<file path="src/rtl/pwm_pkg.sv">
// -----------------------------------------------------------------------------
// pwm_pkg
// Shared definitions for the PWM configuration sequencer:
//   - channel count and duty width
//   - register-select codes carried in the command byte
//   - FSM state encoding and the decoded command record
// -----------------------------------------------------------------------------
package pwm_pkg;

  localparam int NUM_CH = 7;
  localparam int DUTY_W = 16;

  localparam logic [1:0] REG_DUTY = 2'b00;
  localparam logic [1:0] REG_CTRL = 2'b01;

  typedef enum logic [2:0] {
    IDLE    = 3'd0,
    CMD_CHK = 3'd1,
    WR_HI   = 3'd2,
    WR_LO   = 3'd3,
    COMMIT  = 3'd4,
    RD_HI   = 3'd5,
    RD_LO   = 3'd6
  } state_e;

  // Decoded command byte: bit7 write, bits4:2 channel, bits1:0 register.
  // Bits 6:5 carry no meaning and are not stored.
  typedef struct packed {
    logic       write;
    logic [2:0] chan;
    logic [1:0] sel;
  } cmd_t;

endpackage

</file>
<file path="src/rtl/pwm_cfg_sequencer_if.sv">
// -----------------------------------------------------------------------------
// pwm_cfg_sequencer_if
// Byte-level link between the SPI shifter and the configuration sequencer.
//
// Handshake: rx_valid is a one-cycle pulse qualifying rx_data in that cycle;
// there is no back-pressure, the sequencer takes every byte it is offered.
// tx_load is a one-cycle pulse qualifying tx_data in that cycle; the SPI
// block must capture tx_data whenever tx_load is high. cs_n high means no
// frame is in progress.
//
//   master : SPI block side  (drives rx_data, rx_valid, cs_n)
//   slave  : sequencer side  (drives tx_data, tx_load)
// -----------------------------------------------------------------------------
interface pwm_cfg_sequencer_if;

  logic [7:0] rx_data;
  logic       rx_valid;
  logic       cs_n;
  logic [7:0] tx_data;
  logic       tx_load;

  modport master (
    output rx_data,
    output rx_valid,
    output cs_n,
    input  tx_data,
    input  tx_load
  );

  modport slave (
    input  rx_data,
    input  rx_valid,
    input  cs_n,
    output tx_data,
    output tx_load
  );

endinterface

</file>
<file path="src/rtl/pwm_chan_regs.sv">
// -----------------------------------------------------------------------------
// pwm_chan_regs
// One PWM channel's register set: shadow duty/enable written by the
// sequencer, active duty/enable seen by the PWM generator, and a pending
// flag that moves shadow to active on the next period wrap.
//
// Ports:
//   sys_clk, rst          clock, asynchronous active-high reset
//   wr_duty_i             one-cycle strobe: shadow duty <= wdata_i
//   wr_ctrl_i             one-cycle strobe: shadow enable <= wdata_i[0]
//   wdata_i               write data {hi, lo}
//   wrap_i                PWM counter wrapped to 0 this cycle
//   shadow_duty_o/en_o    shadow values (readback path)
//   active_duty_o/en_o    active values (PWM generator)
//   pending_o             shadow holds an update not yet made active
// -----------------------------------------------------------------------------
module pwm_chan_regs
  import pwm_pkg::*;
(
  input  logic              sys_clk,
  input  logic              rst,
  input  logic              wr_duty_i,
  input  logic              wr_ctrl_i,
  input  logic [DUTY_W-1:0] wdata_i,
  input  logic              wrap_i,
  output logic [DUTY_W-1:0] shadow_duty_o,
  output logic              shadow_en_o,
  output logic [DUTY_W-1:0] active_duty_o,
  output logic              active_en_o,
  output logic              pending_o
);

  logic [DUTY_W-1:0] shadow_duty_q, shadow_duty_d;
  logic              shadow_en_q, shadow_en_d;
  logic [DUTY_W-1:0] active_duty_q, active_duty_d;
  logic              active_en_q, active_en_d;
  logic              pending_q, pending_d;

  // A write landing in the same cycle as a wrap is folded into that wrap:
  // the active copy is taken from the post-write shadow and pending ends
  // clear, so no update is ever left waiting a whole extra period.
  always_comb begin
    shadow_duty_d = wr_duty_i ? wdata_i : shadow_duty_q;
    shadow_en_d   = wr_ctrl_i ? wdata_i[0] : shadow_en_q;
    pending_d     = pending_q | wr_duty_i | wr_ctrl_i;
    active_duty_d = active_duty_q;
    active_en_d   = active_en_q;
    if (wrap_i && pending_d) begin
      active_duty_d = shadow_duty_d;
      active_en_d   = shadow_en_d;
      pending_d     = 1'b0;
    end
  end

  always_ff @(posedge sys_clk or posedge rst) begin
    if (rst) begin
      shadow_duty_q <= '0;
      shadow_en_q   <= 1'b0;
      active_duty_q <= '0;
      active_en_q   <= 1'b0;
      pending_q     <= 1'b0;
    end else begin
      shadow_duty_q <= shadow_duty_d;
      shadow_en_q   <= shadow_en_d;
      active_duty_q <= active_duty_d;
      active_en_q   <= active_en_d;
      pending_q     <= pending_d;
    end
  end

  assign shadow_duty_o = shadow_duty_q;
  assign shadow_en_o   = shadow_en_q;
  assign active_duty_o = active_duty_q;
  assign active_en_o   = active_en_q;
  assign pending_o     = pending_q;

endmodule

</file>
<file path="src/rtl/pwm_cfg_sequencer.sv">
// -----------------------------------------------------------------------------
// pwm_cfg_sequencer
// Decodes three-byte SPI frames (command, data hi, data lo) into writes and
// reads of per-channel PWM shadow registers. Shadow values become active on
// the first period wrap after the write commits.
//
// Ports:
//   sys_clk, rst      clock, asynchronous active-high reset
//   spi               byte link to the SPI block (slave side)
//   period_wrap       shared PWM counter wrapped to 0 this cycle
//   duty              active duty, channel n at [16n+15:16n]
//   ch_en             active enable per channel
//   busy              FSM not in IDLE
//   err               one-cycle pulse on bad command or aborted frame
//   dbg_state_o       current FSM state
//   dbg_pending_o     per-channel pending flags
// -----------------------------------------------------------------------------
module pwm_cfg_sequencer
  import pwm_pkg::*;
(
  input  logic                     sys_clk,
  input  logic                     rst,
  pwm_cfg_sequencer_if.slave       spi,
  input  logic                     period_wrap,
  output logic [NUM_CH*DUTY_W-1:0] duty,
  output logic [NUM_CH-1:0]        ch_en,
  output logic                     busy,
  output logic                     err,
  output state_e                   dbg_state_o,
  output logic [NUM_CH-1:0]        dbg_pending_o
);

  state_e      state_q, state_d;
  cmd_t        cmd_q, cmd_d;
  logic [7:0]  hi_q, hi_d;
  logic [7:0]  lo_q, lo_d;
  logic [7:0]  tx_data_q, tx_data_d;
  logic        tx_load_q, tx_load_d;
  logic        err_q, err_d;

  logic        wr_duty_stb;
  logic        wr_ctrl_stb;
  logic        abort;
  logic [15:0] rd_word;

  logic [DUTY_W-1:0] shadow_duty [NUM_CH];
  logic [NUM_CH-1:0] shadow_en;

  // cs_n rising mid-frame abandons the frame. COMMIT is exempt: the data is
  // already complete, so the write is allowed to finish.
  assign abort = spi.cs_n && (state_q != IDLE) && (state_q != COMMIT);

  // Readback word for the addressed channel. Channel 7 never reaches a read
  // state, so the all-zero default is never presented.
  always_comb begin
    rd_word = '0;
    for (int i = 0; i < NUM_CH; i++) begin
      if (cmd_q.chan == 3'(i)) begin
        rd_word = (cmd_q.sel == REG_CTRL) ? {15'b0, shadow_en[i]} : shadow_duty[i];
      end
    end
  end

  always_comb begin
    state_d     = state_q;
    cmd_d       = cmd_q;
    hi_d        = hi_q;
    lo_d        = lo_q;
    tx_data_d   = tx_data_q;
    tx_load_d   = 1'b0;
    err_d       = 1'b0;
    wr_duty_stb = 1'b0;
    wr_ctrl_stb = 1'b0;

    if (abort) begin
      state_d = IDLE;
      err_d   = 1'b1;
    end else begin
      unique case (state_q)
        IDLE: begin
          if (spi.rx_valid && !spi.cs_n) begin
            cmd_d.write = spi.rx_data[7];
            cmd_d.chan  = spi.rx_data[4:2];
            cmd_d.sel   = spi.rx_data[1:0];
            state_d     = CMD_CHK;
          end
        end
        CMD_CHK: begin
          if ((cmd_q.chan >= 3'(NUM_CH)) || cmd_q.sel[1]) begin
            err_d   = 1'b1;
            state_d = IDLE;
          end else if (cmd_q.write) begin
            state_d = WR_HI;
          end else begin
            // First read byte is queued now so it is ready before the
            // master clocks in the dummy byte.
            tx_data_d = rd_word[15:8];
            tx_load_d = 1'b1;
            state_d   = RD_HI;
          end
        end
        WR_HI: begin
          if (spi.rx_valid) begin
            hi_d    = spi.rx_data;
            state_d = WR_LO;
          end
        end
        WR_LO: begin
          if (spi.rx_valid) begin
            lo_d    = spi.rx_data;
            state_d = COMMIT;
          end
        end
        COMMIT: begin
          wr_duty_stb = (cmd_q.sel == REG_DUTY);
          wr_ctrl_stb = (cmd_q.sel == REG_CTRL);
          state_d     = IDLE;
        end
        RD_HI: begin
          if (spi.rx_valid) begin
            tx_data_d = rd_word[7:0];
            tx_load_d = 1'b1;
            state_d   = RD_LO;
          end
        end
        RD_LO: begin
          if (spi.rx_valid) begin
            state_d = IDLE;
          end
        end
        default: begin
          state_d = IDLE;
        end
      endcase
    end
  end

  always_ff @(posedge sys_clk or posedge rst) begin
    if (rst) begin
      state_q   <= IDLE;
      cmd_q     <= '0;
      hi_q      <= 8'h00;
      lo_q      <= 8'h00;
      tx_data_q <= 8'h00;
      tx_load_q <= 1'b0;
      err_q     <= 1'b0;
    end else begin
      state_q   <= state_d;
      cmd_q     <= cmd_d;
      hi_q      <= hi_d;
      lo_q      <= lo_d;
      tx_data_q <= tx_data_d;
      tx_load_q <= tx_load_d;
      err_q     <= err_d;
    end
  end

  for (genvar g = 0; g < NUM_CH; g++) begin : g_ch
    logic              sel_ch;
    logic [DUTY_W-1:0] active_duty;

    assign sel_ch = (cmd_q.chan == 3'(g));

    pwm_chan_regs u_regs (
      .sys_clk       (sys_clk),
      .rst           (rst),
      .wr_duty_i     (wr_duty_stb && sel_ch),
      .wr_ctrl_i     (wr_ctrl_stb && sel_ch),
      .wdata_i       ({hi_q, lo_q}),
      .wrap_i        (period_wrap),
      .shadow_duty_o (shadow_duty[g]),
      .shadow_en_o   (shadow_en[g]),
      .active_duty_o (active_duty),
      .active_en_o   (ch_en[g]),
      .pending_o     (dbg_pending_o[g])
    );

    assign duty[g*DUTY_W +: DUTY_W] = active_duty;
  end

  assign spi.tx_data  = tx_data_q;
  assign spi.tx_load  = tx_load_q;
  assign busy         = (state_q != IDLE);
  assign err          = err_q;
  assign dbg_state_o  = state_q;

endmodule

</file>
<file path="src/flat_wrapper.sv">
// flat-port wrapper written by rule: the top's interface ports become plain ports
module pwm_cfg_sequencer_flat import pwm_pkg::*;
  (sys_clk, rst, period_wrap, duty, ch_en, busy, err, dbg_state_o, dbg_pending_o, spi_rx_data, spi_rx_valid, spi_cs_n, spi_tx_data, spi_tx_load);
  pwm_cfg_sequencer_if spi_i ();
  input  logic sys_clk;
  input  logic rst;
  input  logic period_wrap;
  output logic [NUM_CH*DUTY_W-1:0] duty;
  output logic [NUM_CH-1:0] ch_en;
  output logic busy;
  output logic err;
  output state_e dbg_state_o;
  output logic [NUM_CH-1:0] dbg_pending_o;
  input wire logic [$bits(spi_i.rx_data)-1:0] spi_rx_data;
  input wire logic [$bits(spi_i.rx_valid)-1:0] spi_rx_valid;
  input wire logic [$bits(spi_i.cs_n)-1:0] spi_cs_n;
  output wire logic [$bits(spi_i.tx_data)-1:0] spi_tx_data;
  output wire logic [$bits(spi_i.tx_load)-1:0] spi_tx_load;
  assign spi_i.rx_data = spi_rx_data;
  assign spi_i.rx_valid = spi_rx_valid;
  assign spi_i.cs_n = spi_cs_n;
  assign spi_tx_data = spi_i.tx_data;
  assign spi_tx_load = spi_i.tx_load;
  pwm_cfg_sequencer u_core (.sys_clk(sys_clk), .rst(rst), .spi(spi_i), .period_wrap(period_wrap), .duty(duty), .ch_en(ch_en), .busy(busy), .err(err), .dbg_state_o(dbg_state_o), .dbg_pending_o(dbg_pending_o));
endmodule
</file>
<file path="config.mk">
export PLATFORM = ihp-sg13g2
export DESIGN_NAME = pwm_cfg_sequencer_flat
export DESIGN_NICKNAME = d
export VERILOG_FILES = /design/src/rtl/pwm_pkg.sv /design/src/rtl/pwm_cfg_sequencer_if.sv /design/src/rtl/pwm_chan_regs.sv /design/src/rtl/pwm_cfg_sequencer.sv /design/src/flat_wrapper.sv
export SDC_FILE = /design/constraint.sdc
export NUM_CORES = 1
export LEC_CHECK = 0
export BUFFER_PORTS_ARGS = -buffer_cell sg13g2_buf_2
export CAP_MARGIN = 20
export CORE_ASPECT_RATIO = 2
export CORE_UTILIZATION = 29
export DETAILED_ROUTE_END_ITERATION = 6
export PLACE_DENSITY_LB_ADDON = 0.15
export SYNTH_ARGS = -nofsm -noshare
export SYNTH_HDL_FRONTEND = slang
export SYNTH_SLANG_ARGS = --single-unit
</file>
<file path="constraint.sdc">
create_clock -name sys_clk -period 7.3 [get_ports sys_clk]
set_input_delay 1.46 -clock sys_clk [delete_from_list [all_inputs] [get_ports sys_clk]]
set_output_delay 1.46 -clock sys_clk [all_outputs]
set_load 0.1 [all_outputs]
</file>
==> results of run 1 <==
==> cells in the mapped netlist (all sizes together) <==
| cell | instances |
|---|---|
| a21o | 5 |
| or2 | 5 |
| buf | 91 |
| a21oi | 22 |
| nor4 | 4 |
| nand3 | 6 |
| mux2 | 285 |
| nand2b | 13 |
| mux4 | 3 |
| nor2 | 26 |
| inv | 10 |
| nor3 | 5 |
| dfrbpq | 280 |
| a221oi | 16 |
| o21ai | 18 |
| nand3b | 1 |
| or4 | 1 |
| nand2 | 38 |
| a22oi | 26 |
| nor2b | 9 |
| and2 | 10 |
==> sequential cells by signal, summed over array words and instances, names as in the netlist <==
signal,count
u_core.g_ch.u_regs.active_en_o,7
u_core.g_ch.u_regs.pending_o,7
u_core.err,1
u_core.lo_q,8
u_core.hi_q,8
u_core.g_ch.u_regs.shadow_en_o,7
u_core.spi.tx_load,1
u_core.dbg_state_o,3
u_core.cmd_q,6
u_core.g_ch.u_regs.active_duty_o,112
u_core.g_ch.u_regs.shadow_duty_o,112
u_core.spi.tx_data,8
==> tightest hold or removal path, delay by kind of cell, from the launching register on <==
kind	cells	cell delay (ns)
AOI/OAI and AO/OA	1	0.06
and+or+nand+nor	1	0.04
DFF	1	0.18
==> where the power goes <==
group	switching [uW]	internal (uW)
Combinational	183	84.2
Clock	484	976
Sequential	57.3	2140
==> worst max path at each step <==
stage                                                              endpoint  cells past startpoint  start  slack, ns
final                     u_core.g_ch[2].u_regs.shadow_duty_o[14]$_DFF_PP0_                      8    rst       4.31
after global routing      u_core.g_ch[2].u_regs.shadow_duty_o[14]$_DFF_PP0_                      8    rst       4.15
after CTS                 u_core.g_ch[2].u_regs.shadow_duty_o[14]$_DFF_PP0_                      8    rst       4.26
after detailed placement  u_core.g_ch[0].u_regs.shadow_duty_o[13]$_DFF_PP0_                      8    rst       3.94
after global placement    u_core.g_ch[0].u_regs.shadow_duty_o[11]$_DFF_PP0_                      8    rst       3.97
after floorplan                                 u_core.cmd_q[0]$_DFFE_PP0P_                      1    rst       0.91
==> area by class of cell <==
class,instances,area share
Multi-Input combinational cell,493,0.2858
Timing Repair Buffer,251,0.08279
Inverter,10,0.002220
Clock buffer,49,0.08773
Sequential cell,280,0.5414
==> routing by layer <==
| layer | global-route usage | vias to the layer above |
|---|---|---|
| Metal1 | - | 3738 |
| Metal2 | 0.1907 | 3863 |
| Metal3 | 0.1075 | 118 |
| Metal4 | 0.006002 | 2 |
| Metal5 | 0 | - |
==> stage by stage <==
step,cell area [um^2],util,instances
2_1_floorplan,22140,-,874
3_3_place_gp,23110,0.3046,1034
3_5_place_dp,23110,0.3046,1034
4_1_cts,25330,0.3339,1083
5_1_grt,25330,0.3339,1083
6_report,25330,0.3339,1083
==> kinds of logic (layout without fill, tap and decap cells) <==
kind of cell    after synthesis  in the layout
flops                       280            280
compound gates               87             87
buf+inv                     101            310
simple gates                118            118
mux                         288            288
==> out/metrics.csv, run 1 <==
stage,metric,value,unit
run_status,status,finished clean,
worst_setup_path,Buf/Inv on CP,8,
worst_setup_path,required time at the worst-slack endpoint,7.39,ns
clock_network,CTS HTree Levels,3,
cells_and_area,Reg area,13720,um^2
cells_and_area,"commonest non-fill, non-tap cell in the layout",mux2_1,
die,Die H,425.8,um
route,vias per cell,7.129,
sta,final hold violations,0,
logic_synthesis,Compound-Gate Fraction of Synth Area,0.04249,
worst_setup_path,R2R Setup Slk,4.94,ns
sta,WHS,0.3048,ns
min_path,worst hold path depth,2,
worst_setup_path,Crit path max-delay family,buffers and inverters,
sta,Final min period,2.994,ns
min_path,Hold EP,u_core.g_ch[3].u_regs.pending_o$_DFF_PP0_,
route,DR WL Metal4,1785,um
flow_run,Max-Cap Viols,0,
worst_setup_path,max incr delay on CP,0.25,ns
logic_synthesis,Yosys top cell by area,dfrbpq_1,
logic_synthesis,fraction of synthesized area in multiplexers,0.2387,
logic_synthesis,Synthesis Warnings,1,
logic_synthesis,simple-gate share of the synthesized area,0.04581,
cells_and_area,share of cells above drive strength 1,0.1967,
cells_and_area,fillers,4797,
placed_design,RD Place Congestion,0.4823,
global_route,gr ovfl total,0,
cells_and_area,most frequent cells in the layout,"mux2_1 (285), dfrbpq_1 (280), buf_2 (152)",
die,io pins,153,
worst_setup_path,Worst Setup Start Kind,input port,
worst_setup_path,Crit. End Element,async pin,
worst_setup_path,critical path's slowest cell,buf_1,
clock_network,CTS Sinks,280,
route,uppermost routed layer,Metal5,
global_route,largest net degree at the start of global routing,9,
power,Power Total,3930,uW
clock_network,total CTS buffers,44,
cells_and_area,fin nets,1093,
die,number of placement rows,103,
clock_network,Clock Pin Slew Worst Setup and Hold Paths,0.02,ns
route,routed wire length,55440,um
logic_synthesis,synthesized net count,887,
clock_network,"Clk Latency, worst-skew pair",0.27,ns
clock_network,CTS tree,built,
worst_setup_path,FF-to-FF End,u_core.g_ch[5].u_regs.active_duty_o[4]$_DFFE_PP0P_,
sta,Final Cycle Share,0.4102,
power,Pleak,3.323,uW
global_route,initial antenna violation count,0,
global_route,vias in the first global route,8423,
clock_network,clock root buffer,buf_16,
worst_setup_path,worst r2r src,u_core.dbg_state_o[2]$_DFFE_PP0P_,
logic_synthesis,synthesis-stage register bit count,280,
power,peak supply drop,0.001564,V
cells_and_area,Multi-input gate area,7241,um^2
sta,Fmax achieved,0.3340,GHz
worst_setup_path,Worst EP arrival,3.08,ns
power,PwrDens,155.1,nW/um^2
route,Metal2 Wirelength,30800,um
route,initial DRC count,450,
clock_network,"Hold-fix buffers, CTS",0,
worst_setup_path,most frequent CP cell,buf_1,
sta,Final setup violation count,0,
clock_network,setup repair bufs after CTS,0,
worst_setup_path,Crit Path Class,input port to async pin,
min_path,Hold Crit Start,u_core.g_ch[3].u_regs.pending_o$_DFF_PP0_,
logic_synthesis,largest family of logic cells by synthesized area,multiplexers,
logic_synthesis,ranking of synthesized cells by area,"dfrbpq_1 (62%), mux2_1 (23%), buf_1 (1.7%)",
die,Tapcells,0,
logic_synthesis,Synth Instances,874,
die,DIE AREA,98090,um^2
min_path,worst hold path type,flop to flop,
sta,Setup WS post-layout,4.306,ns
logic_synthesis,post-synthesis xor/xnor area fraction,0,
die,initial core utilization,0.2918,
route,drt drc,0,
logic_synthesis,"Avg Cell Area, Syn",25.33,um^2
cells_and_area,Area Overhead vs Synth,14.42,%
die,die extent in x,230.4,um
sta,pins over their fanout limit,0,
placed_design,worst slack at placement,3.942,ns
route,Routed Antenna Nets,0,
die,core region area,75870,um^2
global_route,GR Util All Layers,0.07428,
logic_synthesis,Synth cell types,30,
sta,Slew headroom,0.4943,
worst_setup_path,cells on worst reg2reg path,8,
clock_network,post-CTS resize count,0,
logic_synthesis,"Seq/Total Area, Yosys",0.6195,
sta,Clock Skews,0.007848,ns
worst_setup_path,Max Fanout on Critical Path,8,
route,routed wl Metal3,22840,um
sta,unrepaired setup endpoints after global routing,no,
route,drt wl/cell,51.19,um
logic_synthesis,Post-Synthesis Cell Area,22140,um^2
sta,fin. max-slew vios,0,
route,via count,7721,
placed_design,Port Buf Inserts,152,
sta,Total Neg Setup Slack,0,ns
sta,Worst-Margin Slew,1.268,ns
global_route,first-pass GRT wire length,77280,um
placed_design,DP HPWL,43890,um
cells_and_area,number of antenna diodes,0,
worst_setup_path,crit path cell chain,"buf_2, inv_1, buf_1, buf_1, buf_1, buf_1, buf_1, buf_1",
logic_synthesis,area share of the largest cell type after synthesis,0.6195,
clock_network,CTS max path bufs,3,
route,first-pass iteration count of the detailed router,4,
No activity file was read; power rests on OpenSTA's default activity.
==> run 2: changes to the inputs <==
--- a/config.mk
+++ b/config.mk
@@ -5,6 +5,7 @@
 export SDC_FILE = /design/constraint.sdc
 export NUM_CORES = 1
 export LEC_CHECK = 0
+export ABC_AREA = 1
 export BUFFER_PORTS_ARGS = -buffer_cell sg13g2_buf_2
 export CAP_MARGIN = 20
 export CORE_ASPECT_RATIO = 2
==> constraint.sdc (replaced) <==
create_clock -name sys_clk -period 2.43 [get_ports sys_clk]
set_input_delay 0.486 -clock sys_clk [delete_from_list [all_inputs] [get_ports sys_clk]]
set_output_delay 0.486 -clock sys_clk [all_outputs]
set_load 0.1 [all_outputs]
==> run 2 against run 1 <==
Flip-flop and latch count stayed put. Area after synthesis up 3.2%. Worst hold slack lost 0.022 ns. Global-route usage rose by 0.61 points. Design area increased by 4.4%. Sequential power grew to 4.3 times the previous value. Worst setup slack worse by 3.9 ns. First-iteration DRC count grew 44%. Combinational power increased to 20 times the previous value. Routed wire length is 10% higher. Cell count grew 54%. Critical endpoint is now u_core.g_ch[2].u_regs.active_duty_o[11]$_DFFE_PP0P_.
==> out/metrics.csv, run 2 <==
stage,metric,value,unit,change
flow_run,Max-Cap Viols,0,,unchanged
die,initial core utilization,0.2938,,was 0.2918
clock_network,total CTS buffers,44,,unchanged
clock_network,CTS Sinks,280,,unchanged
die,core region area,77740,um^2,"was 75,870 um^2"
global_route,initial antenna violation count,0,,unchanged
cells_and_area,fin nets,1683,,"was 1,093"
route,initial DRC count,646,,was 450
sta,Fmax achieved,0.4963,GHz,
global_route,first-pass GRT wire length,86490,um,"was 77,280 um"
sta,Final setup violation count,0,,unchanged
worst_setup_path,Crit. End Element,flop,,was async pin
sta,unrepaired setup endpoints after global routing,no,,unchanged
logic_synthesis,synthesized net count,1446,,was 887
clock_network,clock root buffer,buf_16,,unchanged
power,PwrDens,732.4,nW/um^2,was 155.1 nW/um^2
logic_synthesis,Yosys top cell by area,dfrbpq_1,,unchanged
placed_design,RD Place Congestion,0.4892,,was 0.4823
sta,Worst-Margin Slew,0.5149,ns,was 1.268 ns
cells_and_area,number of antenna diodes,0,,unchanged
logic_synthesis,"Seq/Total Area, Yosys",0.6006,,was 0.6195
placed_design,DP HPWL,48230,um,"was 43,890 um"
sta,Final Cycle Share,0.8292,,
worst_setup_path,R2R Setup Slk,0.42,ns,was 4.94 ns
clock_network,CTS HTree Levels,3,,unchanged
global_route,largest net degree at the start of global routing,9,,unchanged
clock_network,"Clk Latency, worst-skew pair",0.27,ns,about the same
worst_setup_path,required time at the worst-slack endpoint,2.57,ns,was 7.39 ns
die,Die H,431.9,um,was 425.8 um
logic_synthesis,"Avg Cell Area, Syn",15.94,um^2,was 25.33 um^2
placed_design,placed cells,1624,,"was 1,034"
cells_and_area,post-route insts no fill,1673,,"was 1,083"
global_route,gr ovfl total,0,,unchanged
logic_synthesis,"Top FF cell, synth",dfrbpq_1,,unchanged
worst_setup_path,Worst EP arrival,2.15,ns,was 3.08 ns
cells_and_area,most frequent cells in the layout,"nand2_1 (337), o21ai_1 (309), dfrbpq_1 (280)",,"was mux2_1 (285), dfrbpq_1 (280), buf_2 (152)"
clock_network,"Hold-fix buffers, CTS",0,,unchanged
logic_synthesis,most common cell in the netlist,nand2_1,,was mux2_1
route,Routed Antenna Nets,0,,unchanged
power,peak supply drop,0.01221,V,was 0.001564 V
sta,pins over their fanout limit,0,,unchanged
cells_and_area,share of cells above drive strength 1,0.1321,,was 0.1967
sta,Final min period,2.015,ns,
sta,WHS,0.2827,ns,was 0.3048 ns
logic_synthesis,synthesis-stage register bit count,280,,unchanged
clock_network,Clock Pin Slew Worst Setup and Hold Paths,0.02,ns,about the same
clock_network,post-CTS resize count,0,,unchanged
cells_and_area,Area Overhead vs Synth,15.77,%,was 14.42%
placed_design,Port Buf Inserts,152,,unchanged
worst_setup_path,Worst Setup Start Kind,flop,,was input port
route,first-pass iteration count of the detailed router,4,,unchanged
route,vias per cell,6.089,,was 7.129
logic_synthesis,Post-Synthesis Cell Area,22840,um^2,"was 22,140 um^2"
route,routed wire length,61230,um,"was 55,440 um"
logic_synthesis,Synth cell types,23,,was 30
sta,Total Neg Setup Slack,0,ns,unchanged
worst_setup_path,Max Fanout on Critical Path,8,,unchanged
die,io pins,153,,unchanged
logic_synthesis,Synth Instances,1433,,was 874
sta,fin. max-slew vios,0,,unchanged
logic_synthesis,area share of the largest cell type after synthesis,0.6006,,was 0.6195
logic_synthesis,Post-synth top cells,"nand2_1 (337), o21ai_1 (309), dfrbpq_1 (280)",,"was mux2_1 (285), dfrbpq_1 (280), buf_1 (51)"
power,Pleak,3.341,uW,was 3.323 uW
logic_synthesis,ranking of synthesized cells by area,"dfrbpq_1 (60%), o21ai_1 (12%), nand2_1 (11%)",,"was dfrbpq_1 (62%), mux2_1 (23%), buf_1 (1.7%)"
sta,Slew headroom,0.7947,,was 0.4943
die,number of placement rows,104,,was 103
sta,final hold violations,0,,unchanged
clock_network,CTS tree,built,,unchanged
global_route,vias in the first global route,10190,,"was 8,423"
die,Tapcells,0,,unchanged
die,DIE AREA,100800,um^2,"was 98,090 um^2"
run_status,status,finished clean,,unchanged
cells_and_area,"commonest non-fill, non-tap cell in the layout",nand2_1,,was mux2_1
die,die extent in x,233.4,um,was 230.4 um
clock_network,setup repair bufs after CTS,0,,unchanged
worst_setup_path,Crit Path Class,flop to flop,,was input port to async pin
sta,Clock Skews,0.007580,ns,was 0.007848 ns
route,drt wl/cell,36.60,um,was 51.19 um
global_route,GR Util All Layers,0.08041,,was 0.07428
logic_synthesis,Synthesis Warnings,1,,unchanged
min_path,worst hold path type,flop to flop,,unchanged
route,drt drc,0,,unchanged
route,via count,10190,,"was 7,721"
clock_network,CTS max path bufs,3,,unchanged
run 2: cell types whose count changed in the layout (fill, tap and decap cells not counted), moves of 18 or more:
| cell | delta |
|---|---|
| a22oi_1 | -24 |
| buf_1 | +37 |
| inv_1 | +218 |
| mux2_1 | -285 |
| nand2_1 | +306 |
| nand2b_1 | +30 |
| nand3_1 | +18 |
| nor2_1 | +30 |
| o21ai_1 | +291 |
run 2: final timing paths:
path                       cells past startpoint                                          startpoint                                             endpoint
min                                            2  u_core.g_ch[4].u_regs.active_duty_o[1]$_DFFE_PP0P_   u_core.g_ch[4].u_regs.active_duty_o[1]$_DFFE_PP0P_
min reg2reg                                    2  u_core.g_ch[4].u_regs.active_duty_o[1]$_DFFE_PP0P_   u_core.g_ch[4].u_regs.active_duty_o[1]$_DFFE_PP0P_
min in group asynchronous                      3                                                 rst   u_core.g_ch[0].u_regs.active_duty_o[5]$_DFFE_PP0P_
max                                           11                   u_core.dbg_state_o[1]$_DFFE_PP0P_  u_core.g_ch[2].u_regs.active_duty_o[11]$_DFFE_PP0P_
max in group asynchronous                      5                                                 rst            u_core.g_ch[5].u_regs.pending_o$_DFF_PP0_
max reg2reg                                   11                   u_core.dbg_state_o[1]$_DFFE_PP0P_  u_core.g_ch[2].u_regs.active_duty_o[11]$_DFFE_PP0P_
run 2: stage by stage:
step / util / instance area [um^2] / setup slack, ns / total power (uW)
2_1_floorplan: - / 22850 / 0.5112 / 13180
3_3_place_gp: 0.3115 / 24220 / 0.4183 / 15100
3_5_place_dp: 0.3115 / 24220 / 0.4303 / 15100
4_1_cts: 0.3401 / 26440 / 0.4067 / 19540
5_1_grt: 0.3401 / 26440 / 0.1871 / 20230
6_report: 0.3401 / 26440 / 0.4151 / 19360
run 2: logic make-up (layout without fill, tap and decap cells):
family	Yosys count	count (layout)	synth area share
flops	280	280	0.6006
buf+inv	336	576	0.1044
simple gates	500	500	0.1690
compound gates	317	317	0.1261
run 2: cell type report:
| class | count | area [um^2] |
|---|---|---|
| fill | 5113 | 51300 |
| sequential | 280 | 13720 |
| multi-input combinational | 817 | 6739 |
| timing repair buffer | 297 | 2488 |
| clock buffer | 49 | 2223 |
| inverter | 230 | 1276 |
run 2: metal layers:
metal | wire length [um] | part of all wire | global-route usage
Metal2 | 34020 | 0.56 | 0.2133
Metal3 | 25020 | 0.41 | 0.1151
Metal4 | 2199 | 0.036 | 0.003961
Metal5 | 0 | 0 | 0
run 2: worst max-delay path, cell delays in order, from the launching register on:
cell and delay (ns):
dfrbpq_1 0.26, inv_8 0.05, nand3_1 0.18, nor3_2 0.37
nand2_1 0.14, buf_1 0.15, buf_1 0.16, buf_1 0.15
buf_1 0.16, nand2_1 0.06, o21ai_1 0.08, o21ai_1 0.12
run 2: power by group:
group          total, uW  switching, uW  internal [uW]
registers           9510            959           8550
clock network       4400           1460           2930
logic               5460           4280           1180
total              19400           6700          12700
